File: src/rtl/fifo_sync_param.sv
// Parametrised single-clock FIFO with occupancy count, almost flags, error pulses and flush.
// Define FIFO_FWFT_EN for first-word-fall-through reads; the default build uses a registered dout.
module fifo_sync_param #(
    parameter int unsigned DATA_W     = 8,
    parameter int unsigned DEPTH      = 16,
    parameter int unsigned AFULL_THR  = DEPTH - 2,
    parameter int unsigned AEMPTY_THR = 2
) (
    input  logic                       clk,
    input  logic                       rst,
    input  logic                       flush,
    input  logic                       wr_n,
    input  logic                       rd_n,
    input  logic [DATA_W-1:0]          din,
    output logic [DATA_W-1:0]          dout,
    output logic                       full,
    output logic                       empty,
    output logic                       almost_full,
    output logic                       almost_empty,
    output logic [$clog2(DEPTH):0]     count,
    output logic                       overflow,
    output logic                       underflow
);

    localparam int unsigned AW = $clog2(DEPTH);
    localparam int unsigned CW = AW + 1;

    logic [DATA_W-1:0] mem_q [DEPTH];

    logic [AW-1:0] wr_ptr_q, wr_ptr_d;
    logic [AW-1:0] rd_ptr_q, rd_ptr_d;
    logic [CW-1:0] count_q, count_d;
    logic          full_q, full_d;
    logic          empty_q, empty_d;
    logic          afull_q, afull_d;
    logic          aempty_q, aempty_d;
    logic          ovf_q, ovf_d;
    logic          unf_q, unf_d;
    logic          rd_acc;
    logic          wr_acc;

    // Flush suppresses both accepts and error pulses; a read frees the slot a full-FIFO write needs.
    always_comb begin
        rd_acc = !flush && !rd_n && !empty_q;
        wr_acc = !flush && !wr_n && (!full_q || rd_acc);
        ovf_d  = !flush && !wr_n && full_q && !rd_acc;
        unf_d  = !flush && !rd_n && empty_q;

        wr_ptr_d = wr_ptr_q;
        rd_ptr_d = rd_ptr_q;
        count_d  = count_q;

        if (wr_acc) begin
            wr_ptr_d = wr_ptr_q + AW'(1);
        end
        if (rd_acc) begin
            rd_ptr_d = rd_ptr_q + AW'(1);
        end

        case ({wr_acc, rd_acc})
            2'b10:   count_d = count_q + CW'(1);
            2'b01:   count_d = count_q - CW'(1);
            default: count_d = count_q;
        endcase

        if (flush) begin
            wr_ptr_d = '0;
            rd_ptr_d = '0;
            count_d  = '0;
        end

        full_d   = (count_d == CW'(DEPTH));
        empty_d  = (count_d == '0);
        afull_d  = (count_d >= CW'(AFULL_THR));
        aempty_d = (count_d <= CW'(AEMPTY_THR));
    end

    always_ff @(posedge clk) begin
        if (wr_acc && !rst) begin
            mem_q[wr_ptr_q] <= din;
        end
    end

    always_ff @(posedge clk) begin
        if (rst) begin
            wr_ptr_q <= '0;
            rd_ptr_q <= '0;
            count_q  <= '0;
            full_q   <= 1'b0;
            empty_q  <= 1'b1;
            afull_q  <= 1'b0;
            aempty_q <= 1'b1;
            ovf_q    <= 1'b0;
            unf_q    <= 1'b0;
        end else begin
            wr_ptr_q <= wr_ptr_d;
            rd_ptr_q <= rd_ptr_d;
            count_q  <= count_d;
            full_q   <= full_d;
            empty_q  <= empty_d;
            afull_q  <= afull_d;
            aempty_q <= aempty_d;
            ovf_q    <= ovf_d;
            unf_q    <= unf_d;
        end
    end

`ifdef FIFO_FWFT_EN
    assign dout = mem_q[rd_ptr_q];
`else
    logic [DATA_W-1:0] dout_q, dout_d;

    always_comb begin
        dout_d = dout_q;
        if (rd_acc) begin
            dout_d = mem_q[rd_ptr_q];
        end
    end

    // Flush leaves dout alone; only reset clears it.
    always_ff @(posedge clk) begin
        if (rst) begin
            dout_q <= '0;
        end else begin
            dout_q <= dout_d;
        end
    end

    assign dout = dout_q;
`endif

    assign full         = full_q;
    assign empty        = empty_q;
    assign almost_full  = afull_q;
    assign almost_empty = aempty_q;
    assign count        = count_q;
    assign overflow     = ovf_q;
    assign underflow    = unf_q;

endmodule

File: config.mk
export PLATFORM = asap7
export DESIGN_NAME = fifo_sync_param
export DESIGN_NICKNAME = d
export VERILOG_FILES = /design/src/rtl/fifo_sync_param.sv
export SDC_FILE = /design/constraint.sdc
export NUM_CORES = 1
export LEC_CHECK = 0
export BUFFER_PORTS_ARGS = -buffer_cell BUFx2_ASAP7_75t_R
export CORE_MARGIN = 1.5
export CORE_UTILIZATION = 45
export CORNER = TC
export CTS_BUF_LIST = BUFx4_ASAP7_75t_R BUFx8_ASAP7_75t_R
export DETAILED_ROUTE_END_ITERATION = 6
export SYNTH_ARGS = -nofsm -noshare
export SYNTH_HDL_FRONTEND = slang
export SYNTH_SLANG_ARGS = --single-unit
export TNS_END_PERCENT = 1
File: constraint.sdc
# times in ps, capacitances in fF
create_clock -name clk -period 710 [get_ports clk]
set_input_delay 35.5 -clock clk [delete_from_list [all_inputs] [get_ports clk]]
set_output_delay 35.5 -clock clk [all_outputs]
set_load 2 [all_outputs]
-- Word level (Yosys, flattened, before mapping)
Memory sizes are Yosys's and may differ from the RTL's. A register that Yosys moved wholly into a read port is not among the register bits.
Index checks and enable logic that the tools add are counted.
- bits in registers: 19
- RAM bits: 128
- bits of input ports: 13
- output and inout bits: 19
- memories: 1
- memory list (memory ; depth ; bits a word ; rd ports ; clocked after memory_dff ; wr ports ; line ; RTL):
    mem_q ; 16 ; 8 ; 1 ; 1 ; 1 ; 28 ; logic [DATA_W-1:0] mem_q [DEPTH];
- add/sub/neg operators: 4
- magnitude comparators: 2
- equality and inequality tests: 3
- mux-type cells: 4
- reductions and logical operators: 18
- operator list (operator ; count):
    case mux 5 bit (2 select lines) ; 1
    adder 4 x 1 -> 4 bit (second input constant) ; 2
    logical AND 1 bit ; 8
    zero test 1 bit ; 7
    adder 5 x 1 -> 5 bit (second input constant) ; 1
    equality test 5 bit (second input constant) ; 1
    >= comparator 5 x 4 -> 1 bit (second input constant) ; 1
    <= comparator 5 x 2 -> 1 bit (second input constant) ; 1
    zero test 5 bit ; 1
    2-to-1 mux 5 bit ; 1
    subtractor 5 x 1 -> 5 bit (second input constant) ; 1
    equality test 2 x 1 -> 1 bit (second input constant) ; 1
    equality test 2 bit (second input constant) ; 1
    2-to-1 mux 1 bit ; 2
    OR reduction 2 bit ; 1
    logical OR 1 bit ; 1

-- Depth between registers and ports, before layout
Gate-level depths: netlist of the first run.
- word-level depth: 9
- depth in mapped cells: 11

-- Worst setup path before layout of the first run
Ideal clock, no wire load.
- path type: register to register
- from: register empty_q, in the netlist empty
- to: register aempty_q, in the netlist almost_empty
- library setup time: 20.3 ps
- data arrival time: 328.6 ps
- data required time: 689.7 ps
- setup slack: 361.1 ps
- stages on the path, launching flop included: 12
- buffers on the path: 1
- period minus slack after synthesis: 348.9 ps
- cell sequence: DFFHQNx1 > BUFx6f > INVx6 > OR4x1 > INVx1 > FAx1 > AND3x1 > AND5x1 > AO21x1 > AO21x1 > NAND2x1 > OA222x2
- cells in the longest elaborated chain, start to end: 8
- elaborated cells between the ends (all ways): 9
- RTL lines (item ; line ; RTL):
    start: declaration ; 34 ; logic empty_q, empty_d;
    start signal: assignment ; 100 ; empty_q <= empty_d;
    zero test 1 bit (*) ; 44 ; rd_acc = !flush && !rd_n && !empty_q;
    logical AND 1 bit (*) ; 44 ;
    logical OR 1 bit ; 45 ; wr_acc = !flush && !wr_n && (!full_q || rd_acc);
    logical AND 1 bit ; 45 ;
    equality test 2 x 1 -> 1 bit or equality test 2 bit (tied branches) ; 60 ; case ({wr_acc, rd_acc})
    case mux 5 bit (2 select lines) (*) ; 60 ;
    2-to-1 mux 5 bit (*) ; 66 ; if (flush) begin
    <= comparator 5 x 2 -> 1 bit (*) ; 75 ; aempty_d = (count_d <= CW'(AEMPTY_THR));
    end signal: assignment ; 102 ; aempty_q <= aempty_d;
    end: declaration ; 36 ; logic aempty_q, aempty_d;
Every way passes the cells marked *; elsewhere a longest branch is shown, timed or not.
A chain may end at the register's enable or synchronous reset.

==> results of run 1 <==
## power by group through the flow
stage               Clock, uW  Combinational (uW)  Sequential [uW]
floorplan                   0                56.1              296
global placement            0                62.3              298
detailed placement          0                62.7              298
CTS                       210                63.5              289
global route              218                66.2              289
finish                    208                63.1              289
## cell usage in the layout (no fill, tap or decap)
cell          instances
AND2x2               43
AND3x1               12
AND3x2                1
AND4x1                1
AND5x1                3
AO211x2               1
AO21x1              117
AO31x2                1
AOI21x1              10
BUFx2                36
BUFx3                 2
BUFx4                 1
BUFx8                20
CKINVDCx5p33          3
DFFHQNx1            154
DFFHQNx3              1
FAx1                  1
INVx1                97
INVx2                 2
INVx3                 2
INVx4                 2
INVx5                 1
INVx6                 2
NAND2x1              95
NAND3x1               1
NOR2x1               78
NOR2x2                6
OA211x2              68
OA21x2               59
OA222x2               1
OAI21x1               3
OAI22x1               1
OR2x2                 8
OR3x1                 9
OR4x1                12
OR5x1                 3
OR5x2                 2
XNOR2x2               8
## cell families after synthesis
group | count (synthesis) | synth area share
AO/OA/AOI/OAI | 261 | 0.2444
AND/OR/NAND/NOR | 274 | 0.2294
flip-flops | 155 | 0.4170
XOR/XNOR | 8 | 0.01184
adder cells (fa/ha/maj) | 1 | 0.001883
buffers and inverters | 164 | 0.09551
## stage by stage
stage	setup WS [ps]	hold WS, ps	cell area, um2
final	286.7	5.753	113.8
after CTS	303.8	3.811	113.8
after global placement	312.9	64.22	108.2
after detailed placement	311.4	64.13	108.2
after floorplan	361.1	43.10	108.4
after global routing	282.1	2.990	113.8
## synthesized netlist by cell type (all sizes together) (3+ instances only)
cell	count	area share
AND2	43	0.035
AND3	13	0.011
AND5	3	0.0032
AO21	117	0.094
AOI21	10	0.011
BUF	66	0.055
DFFHQN	155	0.42
INV	98	0.040
NAND2	95	0.077
NOR2	84	0.071
OA21	59	0.056
OA211	68	0.073
OAI21	3	0.0032
OR2	8	0.0065
OR3	9	0.0073
OR4	12	0.011
OR5	5	0.0056
XNOR2	8	0.012
## worst register-to-register path, stage delays in order, from the launching register on
cell	delay, ps
DFFHQNx3	116
BUFx3	92
AND2x2	83
AO21x1	22
OA211x2	35
OR4x1	42
AOI21x1	14
## final cells by class
cell class / instances / area, um2 / area share
repair buffers: 38 / 2.799 / 0.02461
well taps: 114 / 3.324 / 0.02922
clock inverters: 11 / 1.618 / 0.01423
multi-input cells: 544 / 52.84 / 0.4644
inverters: 98 / 4.359 / 0.03832
clock buffers: 21 / 3.601 / 0.03165
flip-flops and latches: 155 / 45.23 / 0.3975
## state kept, by name (all words and copies together) (netlist names)
| register | count |
|---|---|
| almost_empty | 1 |
| almost_full | 1 |
| count | 5 |
| dout | 8 |
| empty | 1 |
| full | 1 |
| mem_q | 128 |
| overflow | 1 |
| rd_ptr_q | 4 |
| underflow | 1 |
| wr_ptr_q | 4 |
## timing repair
item,4_1_cts,5_1_grt
hold buffers,5,0
setup endpoints to repair,0,0
hold endpoints to repair,4,0
## worst paths after layout
| kind | endpoint | startpoint |
|---|---|---|
| worst max-delay path | dout[0] | rd_ptr_q[0] |
| worst max register to register | dout[0] | rd_ptr_q[0] |
| worst min register to register | mem_q[14][0] | mem_q[14][0] |
| worst min-delay path | mem_q[12][4] | din[4] |
## routing by layer
metal	wire length (um)	part of all wire	GRT usage	vias up
M3	1116	0.49	0.1620	341
M7	0	0	0	-
M2	974	0.43	0.1919	4037
M6	0	0	0	0
M5	31	0.014	0.01412	0
M4	154	0.068	0.01813	30
M1	-	-	-	2824
==> metrics.csv, run 1 <==
stage;metric;value;unit
worst_setup_path;crit_path_top_delay_cell;DFFHQNx3;
global_routing;overflow;0;
global_routing;grt_pass1_wl;3.478;mm
worst_setup_path;start_kind;flip-flop;
clock_network;clkSinkCount;155;
yosys;ys.flop_type;DFFHQNx1;
power_and_ir_drop;switchingPower;142.7;uW
floorplanning;initial_core_util;0.4544;
floorplanning;rows;57;
sta;fin_crit_sh;0.5962;
clock_network;cts_resized;0;
global_routing;track_usage;0.07968;
sta;slew_violations;0;
clock_network;cts_tree;built;
worst_setup_path;max_stage_delay;116;ps
worst_setup_path;worstSetupPathType;reg2reg;
floorplanning;num_io_pins;32;
finish;final_cells;981;
min_path;hold_path_class;in2reg;
worst_setup_path;critPathRequiredTime;771;ps
worst_setup_path;cp-end-kind;flip-flop;
clock_network;cts-root-buf;BUFx4;
placed_design;place_inst;944;
global_routing;grt_pass1_vias;6586;
power_and_ir_drop;combPwrFrac;0.113;
clock_network;clkTransAtPathRegs;20;ps
worst_setup_path;worstPathCellList;BUFx3 -> AND2x2 -> AO21x1 -> OA211x2 -> OR4x1 -> AOI21x1;
placed_design;gp_congestion;0.5719;
detailed_routing;wl_per_cell;2.320;um
detailed_routing;vias_per_cell;7.372;
status;status;finished clean;
worst_setup_path;path_max_fanout;66;
clock_network;htreeDepth;4;
sta;hold_viol_final;0;
sta;maxSlewHeadroom;0.2038;
yosys;syn_nets;877;
power_and_ir_drop;pwr-share-seq;0.516;
detailed_routing;drc;0;
worst_setup_path;crit_family;flip-flops;
worst_setup_path;r2r_slack;287;ps
floorplanning;die-area;343.0;um2
yosys;synth-seq-area-share;0.4170;
yosys;yosys_warnings;1;
finish;fin_util;0.4770;
detailed_routing;first_pass_iters;4;
finish;fillers;1249;
yosys;synth_area_per_cell;0.1256;um2
clock_network;cts_buffers;17;
power_and_ir_drop;clkPwrFrac;0.372;
power_and_ir_drop;vdd_drop_max;1.526;mV
flow_run;cap_violations;0;
power_and_ir_drop;p_per_area;4926;nW/um2
finish;antenna_cells;0;
power_and_ir_drop;intPower;417.6;uW
worst_setup_path;rr_worst_depth;6;
min_path;hold_depth;2;
detailed_routing;ant_nets;0;
power_and_ir_drop;sw_frac_of_total;0.2546;
yosys;synth.distinct_cells;33;
sta;max_freq;2362;MHz
worst_setup_path;cp_num_buf_inv;1;
detailed_routing;wl;2.276;mm
sta;setup_viol;0;
power_and_ir_drop;p_total;560.4;uW
floorplanning;core_region_area;238.5;um2
placed_design;dp_hpwl;1.508;mm
clock_network;cts_buffer_depth;2;
worst_setup_path;critical_path_depth;6;
worst_setup_path;cp_data_arrival_time;484;ps
sta;worstMarginPinSlew;254.8;ps
power_and_ir_drop;leakage;0.1056;uW
sta;tns;0;ps
sta;min_period;423.3;ps
detailed_routing;num_vias;7232;
finish;drive_gt1_frac;0.3114;
sta;clock_skew;6.256;ps
yosys;syn-instance-count;863;
yosys;synthArstFlopShare;0;
sta;rsz0062_at_grt;no;
global_routing;grt_max_degree;67;
floorplanning;die_w;18.52;um
clock_network;post-cts-setup-buffers;0;
finish;fin_nets;868;
yosys;synth_area;108.4;um2
detailed_routing;initialDrtViolationCount;139;
yosys;synth_seq_cells;155;
placed_design;port_buffers;31;
floorplanning;die_h;18.52;um
clock_network;clk_latency;80;ps
finish;syn2layout_area_growth;4.964;%
No activity file was read; power rests on OpenSTA's default activity.
==> inputs of run 2 (changes only) <==
--- a/config.mk
+++ b/config.mk
@@ -5,12 +5,14 @@
 export SDC_FILE = /design/constraint.sdc
 export NUM_CORES = 1
 export LEC_CHECK = 0
+export ABC_AREA = 1
 export BUFFER_PORTS_ARGS = -buffer_cell BUFx2_ASAP7_75t_R
 export CORE_MARGIN = 1.5
 export CORE_UTILIZATION = 45
 export CORNER = TC
 export CTS_BUF_LIST = BUFx4_ASAP7_75t_R BUFx8_ASAP7_75t_R
 export DETAILED_ROUTE_END_ITERATION = 6
+export PLACE_DENSITY = 0.66
 export SYNTH_ARGS = -nofsm -noshare
 export SYNTH_HDL_FRONTEND = slang
 export SYNTH_SLANG_ARGS = --single-unit
==> constraint.sdc (replaced) <==
# times in ps, capacitances in fF
create_clock -name clk -period 373 [get_ports clk]
set_input_delay 18.65 -clock clk [delete_from_list [all_inputs] [get_ports clk]]
set_output_delay 18.65 -clock clk [all_outputs]
set_load 2 [all_outputs]
==> run 2 against run 1 <==
Compared with the run above:
- sequential share of layout area shrank 0.40 points
- die area shrank 0.42%
- critical path depth rose by 5
- power increased by 76%
- sequential power grew 83%
- utilization is 1.5 points higher
- area after synthesis down 0.51%
- clock power up 79%
- worst setup slack got worse by 240 ps
- via count decreased by 2.9%
- count of clock-buffer cells in the layout did not move
==> metrics.csv, run 2 <==
stage;metric;value;unit
yosys;synth-seq-area-share;0.4191;
finish;final_cell_mix;155 x DFFHQNx1, 147 x AO21x1, 96 x NOR2x1, 75 x OA21x2, 62 x INVx1;
sta;clock_skew;4.814;ps
yosys;yosysMostFrequentCell;DFFHQNx1;
yosys;synth_area_per_cell;0.1305;um2
detailed_routing;num_vias;7023;
worst_setup_path;crit_path_top_delay_cell;DFFHQNx1;
sta;setup_viol;0;
finish;regMostFlops;mem_q;
worst_setup_path;cpMostUsedCell;NOR2x1;
sta;setup_slack;48.89;ps
clock_network;clk_latency;78;ps
status;status;finished clean;
yosys;ys.flop_type;DFFHQNx1;
clock_network;htreeDepth;4;
finish;design_area;114.8;um2
clock_network;cts_buffer_depth;2;
finish;final_common_cell;DFFHQNx1;
worst_setup_path;cp_data_arrival_time;399;ps
detailed_routing;wl_per_cell;2.270;um
sta;worstMarginPinSlew;174.8;ps
floorplanning;num_io_pins;32;
worst_setup_path;worstPathCellList;NAND3x1 -> INVx1 -> FAx1 -> AND3x1 -> NOR2x1 -> NOR2x1 -> NAND3x1 -> NOR2x1 -> INVx1 -> NAND3x1 -> NOR2x1;
sta;fin_crit_sh;0.8689;
finish;fin_util;0.4918;
worst_setup_path;r2r-start;empty;
floorplanning;initial_core_util;0.4618;
floorplanning;die-area;341.5;um2
worst_setup_path;max_stage_delay;78;ps
placed_design;place_ws;48.04;ps
sta;tns;0;ps
global_routing;overflow;0;
detailed_routing;initialDrtViolationCount;151;
worst_setup_path;worstSetupPathType;reg2reg;
yosys;syn-instance-count;826;
detailed_routing;wl;2.211;mm
yosys;yosys_warnings;1;
worst_setup_path;cp-end-kind;flip-flop;
global_routing;grt_pass1_wl;3.394;mm
finish;drive_gt1_frac;0.2494;
floorplanning;die_h;18.48;um
min_path;min-delay-start;flush;
yosys;syn_nets;840;
sta;slew_violations;0;
finish;largest_register_ffs;128;
worst_setup_path;path_max_fanout;5;
placed_design;dp_hpwl;1.457;mm
sta;maxSlewHeadroom;0.4537;
placed_design;place_inst;928;
yosys;synth.top_cell.area_share;0.4191;
worst_setup_path;crit_path_start;empty;
yosys;synthTopCellsByArea;DFFHQNx1 42%, AO21x1 12%, NOR2x1 7.8%;
yosys;ys_top_cells_by_count;155 x DFFHQNx1, 147 x AO21x1, 96 x NOR2x1, 75 x OA21x2, 62 x INVx1;
worst_setup_path;r2r_slack;49;ps
min_path;hold_path_class;in2reg;
worst_setup_path;start_kind;flip-flop;
placed_design;port_buffers;31;
global_routing;grt_pass1_vias;6113;
finish;fillers;1203;
finish;fin_nets;864;
floorplanning;core_region_area;233.5;um2
placed_design;gp_congestion;0.5525;
yosys;synth_seq_cells;155;
yosys;yosysTopAreaCell;DFFHQNx1;
worst_setup_path;cp_num_buf_inv;2;
sta;min_period;324.1;ps
yosys;synth_area;107.8;um2
worst_setup_path;crit_family;simple AND/OR/NAND/NOR gates;
clock_network;post-cts-setup-buffers;0;
detailed_routing;vias_per_cell;7.210;
sta;hold_viol_final;0;
yosys;synthArstFlopShare;0;
detailed_routing;first_pass_iters;4;
finish;syn2layout_area_growth;6.504;%
clock_network;clkSinkCount;155;
placed_design;dpl_cell_area;109.5;um2
global_routing;grt_max_degree;48;
clock_network;clkTransAtPathRegs;18;ps
worst_setup_path;critPathRequiredTime;448;ps
finish;final_cells;974;
clock_network;cts_tree;built;
power_and_ir_drop;vdd_drop_max;3.181;mV
floorplanning;rows;56;
yosys;synth.distinct_cells;37;
sta;max_freq;3085;MHz
global_routing;track_usage;0.07832;
flow_run;cap_violations;0;
detailed_routing;ant_nets;0;
detailed_routing;drc;0;
clock_network;cts_buffers;17;
floorplanning;die_w;18.48;um
power_and_ir_drop;leakage;0.1126;uW
clock_network;cts-root-buf;BUFx4;
power_and_ir_drop;p_per_area;8600;nW/um2
finish;antenna_cells;0;
sta;rsz0062_at_grt;no;
-- run 2: changes by cell type in the layout (fill, tap and decap cells not counted), sizes merged, moves of 9 or more --
cell,before,now
OA211,68,4
AO21,117,155
INV,106,74
AND2,43,13
AOI21,10,40
NAND2,95,67
BUF,59,84
OAI21,3,20
AND3,13,29
NOR2,84,100
OA21,59,75
OR4,12,1
OR3,9,18
-- run 2: layout make-up --
cell class | instances | area (um2) | area share
Tap cell | 112 | 3.266 | 0.02844
Multi-Input combinational cell | 549 | 54.28 | 0.4726
Inverter | 64 | 2.858 | 0.02488
Timing Repair Buffer | 63 | 4.957 | 0.04316
Sequential cell | 155 | 45.20 | 0.3935
Clock buffer | 21 | 3.455 | 0.03009
Clock inverter | 10 | 0.8311 | 0.007236
-- run 2: kinds of logic after synthesis --
group,synth area share
compound gates,0.2860
xor+xnor,0.002975
fa+ha+maj,0.001893
buf+inv,0.07747
flops,0.4191
simple gates,0.2125
-- run 2: final timing paths --
check,endpoint,cells after the start
max,full,11
min,underflow,4
min reg2reg,mem_q[7][5],2
max reg2reg,full,11
-- run 2: metal layers --
layer,global-route usage,vias to the layer above,wire [um]
M1,-,2801,-
M2,0.2115,3852,1039
M3,0.1421,336,981
M4,0.01444,34,156
M5,0.01487,0,33
M6,0,0,0
M7,0,-,0
-- run 2: per-stage QoR --
stage / power, uW / hold WS (ps)
after detailed placement: 629.2 / 59.16
final: 987.7 / 5.109
after global placement: 629.0 / 59.62
after floorplan: 614.9 / 26.85
after global routing: 1010 / 2.965
after CTS: 990.1 / 2.353
-- run 2: repair_timing --
item                                    4_1_cts  5_1_grt
endpoints found under the hold margin       119        0
gates resized for setup                       0        0
hold buffers                                 15        0
endpoints found under the setup margin        0        0
-- run 2: worst min-delay path, cell delays in order --
cell and delay (ps):
BUFx2 23, NOR2x2 20, BUFx2 20, AND3x1 14
-- run 2: power by group --
group / leakage, uW / switching (uW) / internal (uW) / total, uW
clock network: 0.00560 / 184 / 188 / 372
logic: 0.0736 / 45.8 / 40.2 / 86.2
registers: 0.0335 / 12.0 / 517 / 529
==> inputs of run 3 (changes only) <==
--- a/config.mk
+++ b/config.mk
@@ -10,7 +10,7 @@
 export CORE_MARGIN = 1.5
 export CORE_UTILIZATION = 45
 export CORNER = TC
-export CTS_BUF_LIST = BUFx4_ASAP7_75t_R BUFx8_ASAP7_75t_R
+export CTS_BUF_LIST = BUFx2_ASAP7_75t_R
 export DETAILED_ROUTE_END_ITERATION = 6
 export PLACE_DENSITY = 0.66
 export SYNTH_ARGS = -nofsm -noshare
==> run 3 against run 2 <==
Compared with the run above:
- combinational power rose by 6.4%
- wire length rose by 4.4%
- via count rose by 2.2%
- clock power fell by 34%
- worst setup slack got worse by 1.3 ps
- sequential power fell by 0.9%
- critical path type unchanged
- largest power group unchanged
==> metrics.csv, run 3 (synthesized netlist as in run 2, its figures left out) <==
stage;metric;value;unit
status;status;finished clean;
global_routing;grt_pass1_wl;3.500;mm
sta;min_period;325.4;ps
worst_setup_path;crit_path_start;empty;
power_and_ir_drop;vdd_drop_max;2.231;mV
floorplanning;num_io_pins;32;
finish;antenna_cells;0;
worst_setup_path;critPathRequiredTime;451;ps
sta;setup_viol;0;
detailed_routing;wl_m2;1.056;mm
clock_network;htreeDepth;4;
placed_design;dp_hpwl;1.457;mm
worst_setup_path;worstSetupPathType;reg2reg;
global_routing;track_usage;0.08149;
worst_setup_path;cp-end-kind;flip-flop;
finish;fin_nets;891;
flow_run;cap_violations;0;
sta;rsz0062_at_grt;no;
worst_setup_path;crit_family;simple AND/OR/NAND/NOR gates;
worst_setup_path;start_kind;flip-flop;
clock_network;cts_resized;0;
detailed_routing;num_vias;7175;
floorplanning;die_h;18.48;um
finish;fin_util;0.4919;
power_and_ir_drop;clkPwrFrac;0.284;
detailed_routing;drc;0;
worst_setup_path;cp_data_arrival_time;403;ps
worst_setup_path;worstPathCellList;NAND3x1 -> INVx1 -> FAx1 -> BUFx3 -> OAI21x1 -> NAND3x1 -> NOR2x1 -> INVx1 -> NAND3x1 -> NOR2x1;
clock_network;cts-root-buf;BUFx2;
clock_network;clk_latency;87;ps
detailed_routing;m4_length;192;um
power_and_ir_drop;intPower;620.0;uW
finish;largest_register_ffs;128;
global_routing;grt_pass1_vias;6239;
sta;holdWs;5.367;ps
detailed_routing;initialDrtViolationCount;178;
worst_setup_path;cpMostUsedCell;NAND3x1;
sta;setup_slack;47.60;ps
sta;slew_violations;0;
worst_setup_path;r2r_slack;48;ps
detailed_routing;wl;2.308;mm
placed_design;place_ws;48.04;ps
power_and_ir_drop;leakage;0.1113;uW
floorplanning;die_w;18.48;um
detailed_routing;dr_wl_m3;1.030;mm
floorplanning;rows;56;
detailed_routing;first_pass_iters;4;
worst_setup_path;r2r-start;empty;
worst_setup_path;max_stage_delay;85;ps
min_path;min-delay-start;din[7];
worst_setup_path;path_max_fanout;5;
floorplanning;core_region_area;233.5;um2
clock_network;clkSinkCount;155;
worst_setup_path;rr_worst_depth;10;
power_and_ir_drop;pwr-share-seq;0.610;
detailed_routing;wl_per_cell;2.306;um
global_routing;grt_max_degree;48;
min_path;hold_depth;5;
clock_network;cts_buffers;17;
finish;final_cells;1001;
placed_design;gp_congestion;0.5525;
floorplanning;initial_core_util;0.4618;
finish;final_common_cell;DFFHQNx1;
placed_design;place_inst;928;
detailed_routing;vias_per_cell;7.168;
sta;worstMarginPinSlew;175.6;ps
sta;clock_skew;8.851;ps
global_routing;overflow;0;
min_path;hold_path_class;in2reg;
clock_network;cts_tree;built;
finish;regMostFlops;mem_q;
sta;tns;0;ps
clock_network;clkTransAtPathRegs;44;ps
finish;drive_gt1_frac;0.2722;
power_and_ir_drop;switchingPower;239.1;uW
worst_setup_path;crit_path_top_delay_cell;DFFHQNx1;
power_and_ir_drop;sw_frac_of_total;0.2783;
sta;fin_crit_sh;0.8724;
floorplanning;die-area;341.5;um2
power_and_ir_drop;combPwrFrac;0.107;
worst_setup_path;cp_num_buf_inv;3;
min_path;min_to;mem_q[7][7];
sta;maxSlewHeadroom;0.4511;
clock_network;cts_buffer_depth;2;
placed_design;port_buffers;31;
worst_setup_path;reg2reg_to;full;
finish;final_cell_mix;155 x DFFHQNx1, 147 x AO21x1, 96 x NOR2x1, 92 x BUFx2, 75 x OA21x2;
sta;max_freq;3073;MHz
finish;syn2layout_area_growth;6.516;%
sta;hold_viol_final;0;
detailed_routing;ant_nets;0;
power_and_ir_drop;p_per_area;7481;nW/um2
[run 3: layer usage]
metal | vias up | global-route usage | share of wire
M1 | 2855 | - | -
M5 | 0 | 0.01229 | 0.012
M3 | 339 | 0.1491 | 0.45
M2 | 3952 | 0.2186 | 0.46
M4 | 29 | 0.01819 | 0.083
M6 | 0 | 0 | 0
M7 | - | 0 | 0
[run 3: worst min-delay path, stage by stage]
cell and delay [ps]:
BUFx2 15, BUFx2 17, BUFx2 23, AND3x1 19
AO21x1 17
[run 3: worst max path at each step]
stage,end,depth (start not counted)
5_1_grt,full,10
4_1_cts,full,10
6_report,full,10
3_3_place_gp,full,10
3_5_place_dp,full,10
2_1_floorplan,full,12
[run 3: what timing repair did]
item	CTS	global route
hold buffers	37	5
endpoints found under the hold margin	146	8
endpoints found under the setup margin	0	0
setup buffers	0	0
[run 3: layout make-up]
cell class | count | area (um2)
Tap cell | 112 | 3.266
Timing Repair Buffer | 90 | 6.926
Clock inverter | 12 | 0.9477
Multi-Input combinational cell | 549 | 54.28
Fill cell | 1194 | 118.7
Clock buffer | 19 | 1.385
Inverter | 64 | 2.858
Sequential cell | 155 | 45.20
[run 3: through the flow]
| step | instance area (um2) | power, uW |
|---|---|---|
| 3_3_place_gp | 109.5 | 629.0 |
| 6_report | 114.9 | 859.2 |
| 3_5_place_dp | 109.5 | 629.2 |
| 4_1_cts | 114.5 | 859.1 |
| 2_1_floorplan | 107.8 | 614.9 |
| 5_1_grt | 114.9 | 881.2 |
[run 3: power groups by stage]
stage | Sequential (uW) | Combinational, uW | Clock (uW)
6_report | 524 | 91.7 | 244
2_1_floorplan | 544 | 70.9 | 0
3_5_place_dp | 546 | 83.0 | 0
4_1_cts | 524 | 90.7 | 244
5_1_grt | 525 | 96.2 | 260
3_3_place_gp | 546 | 82.8 | 0
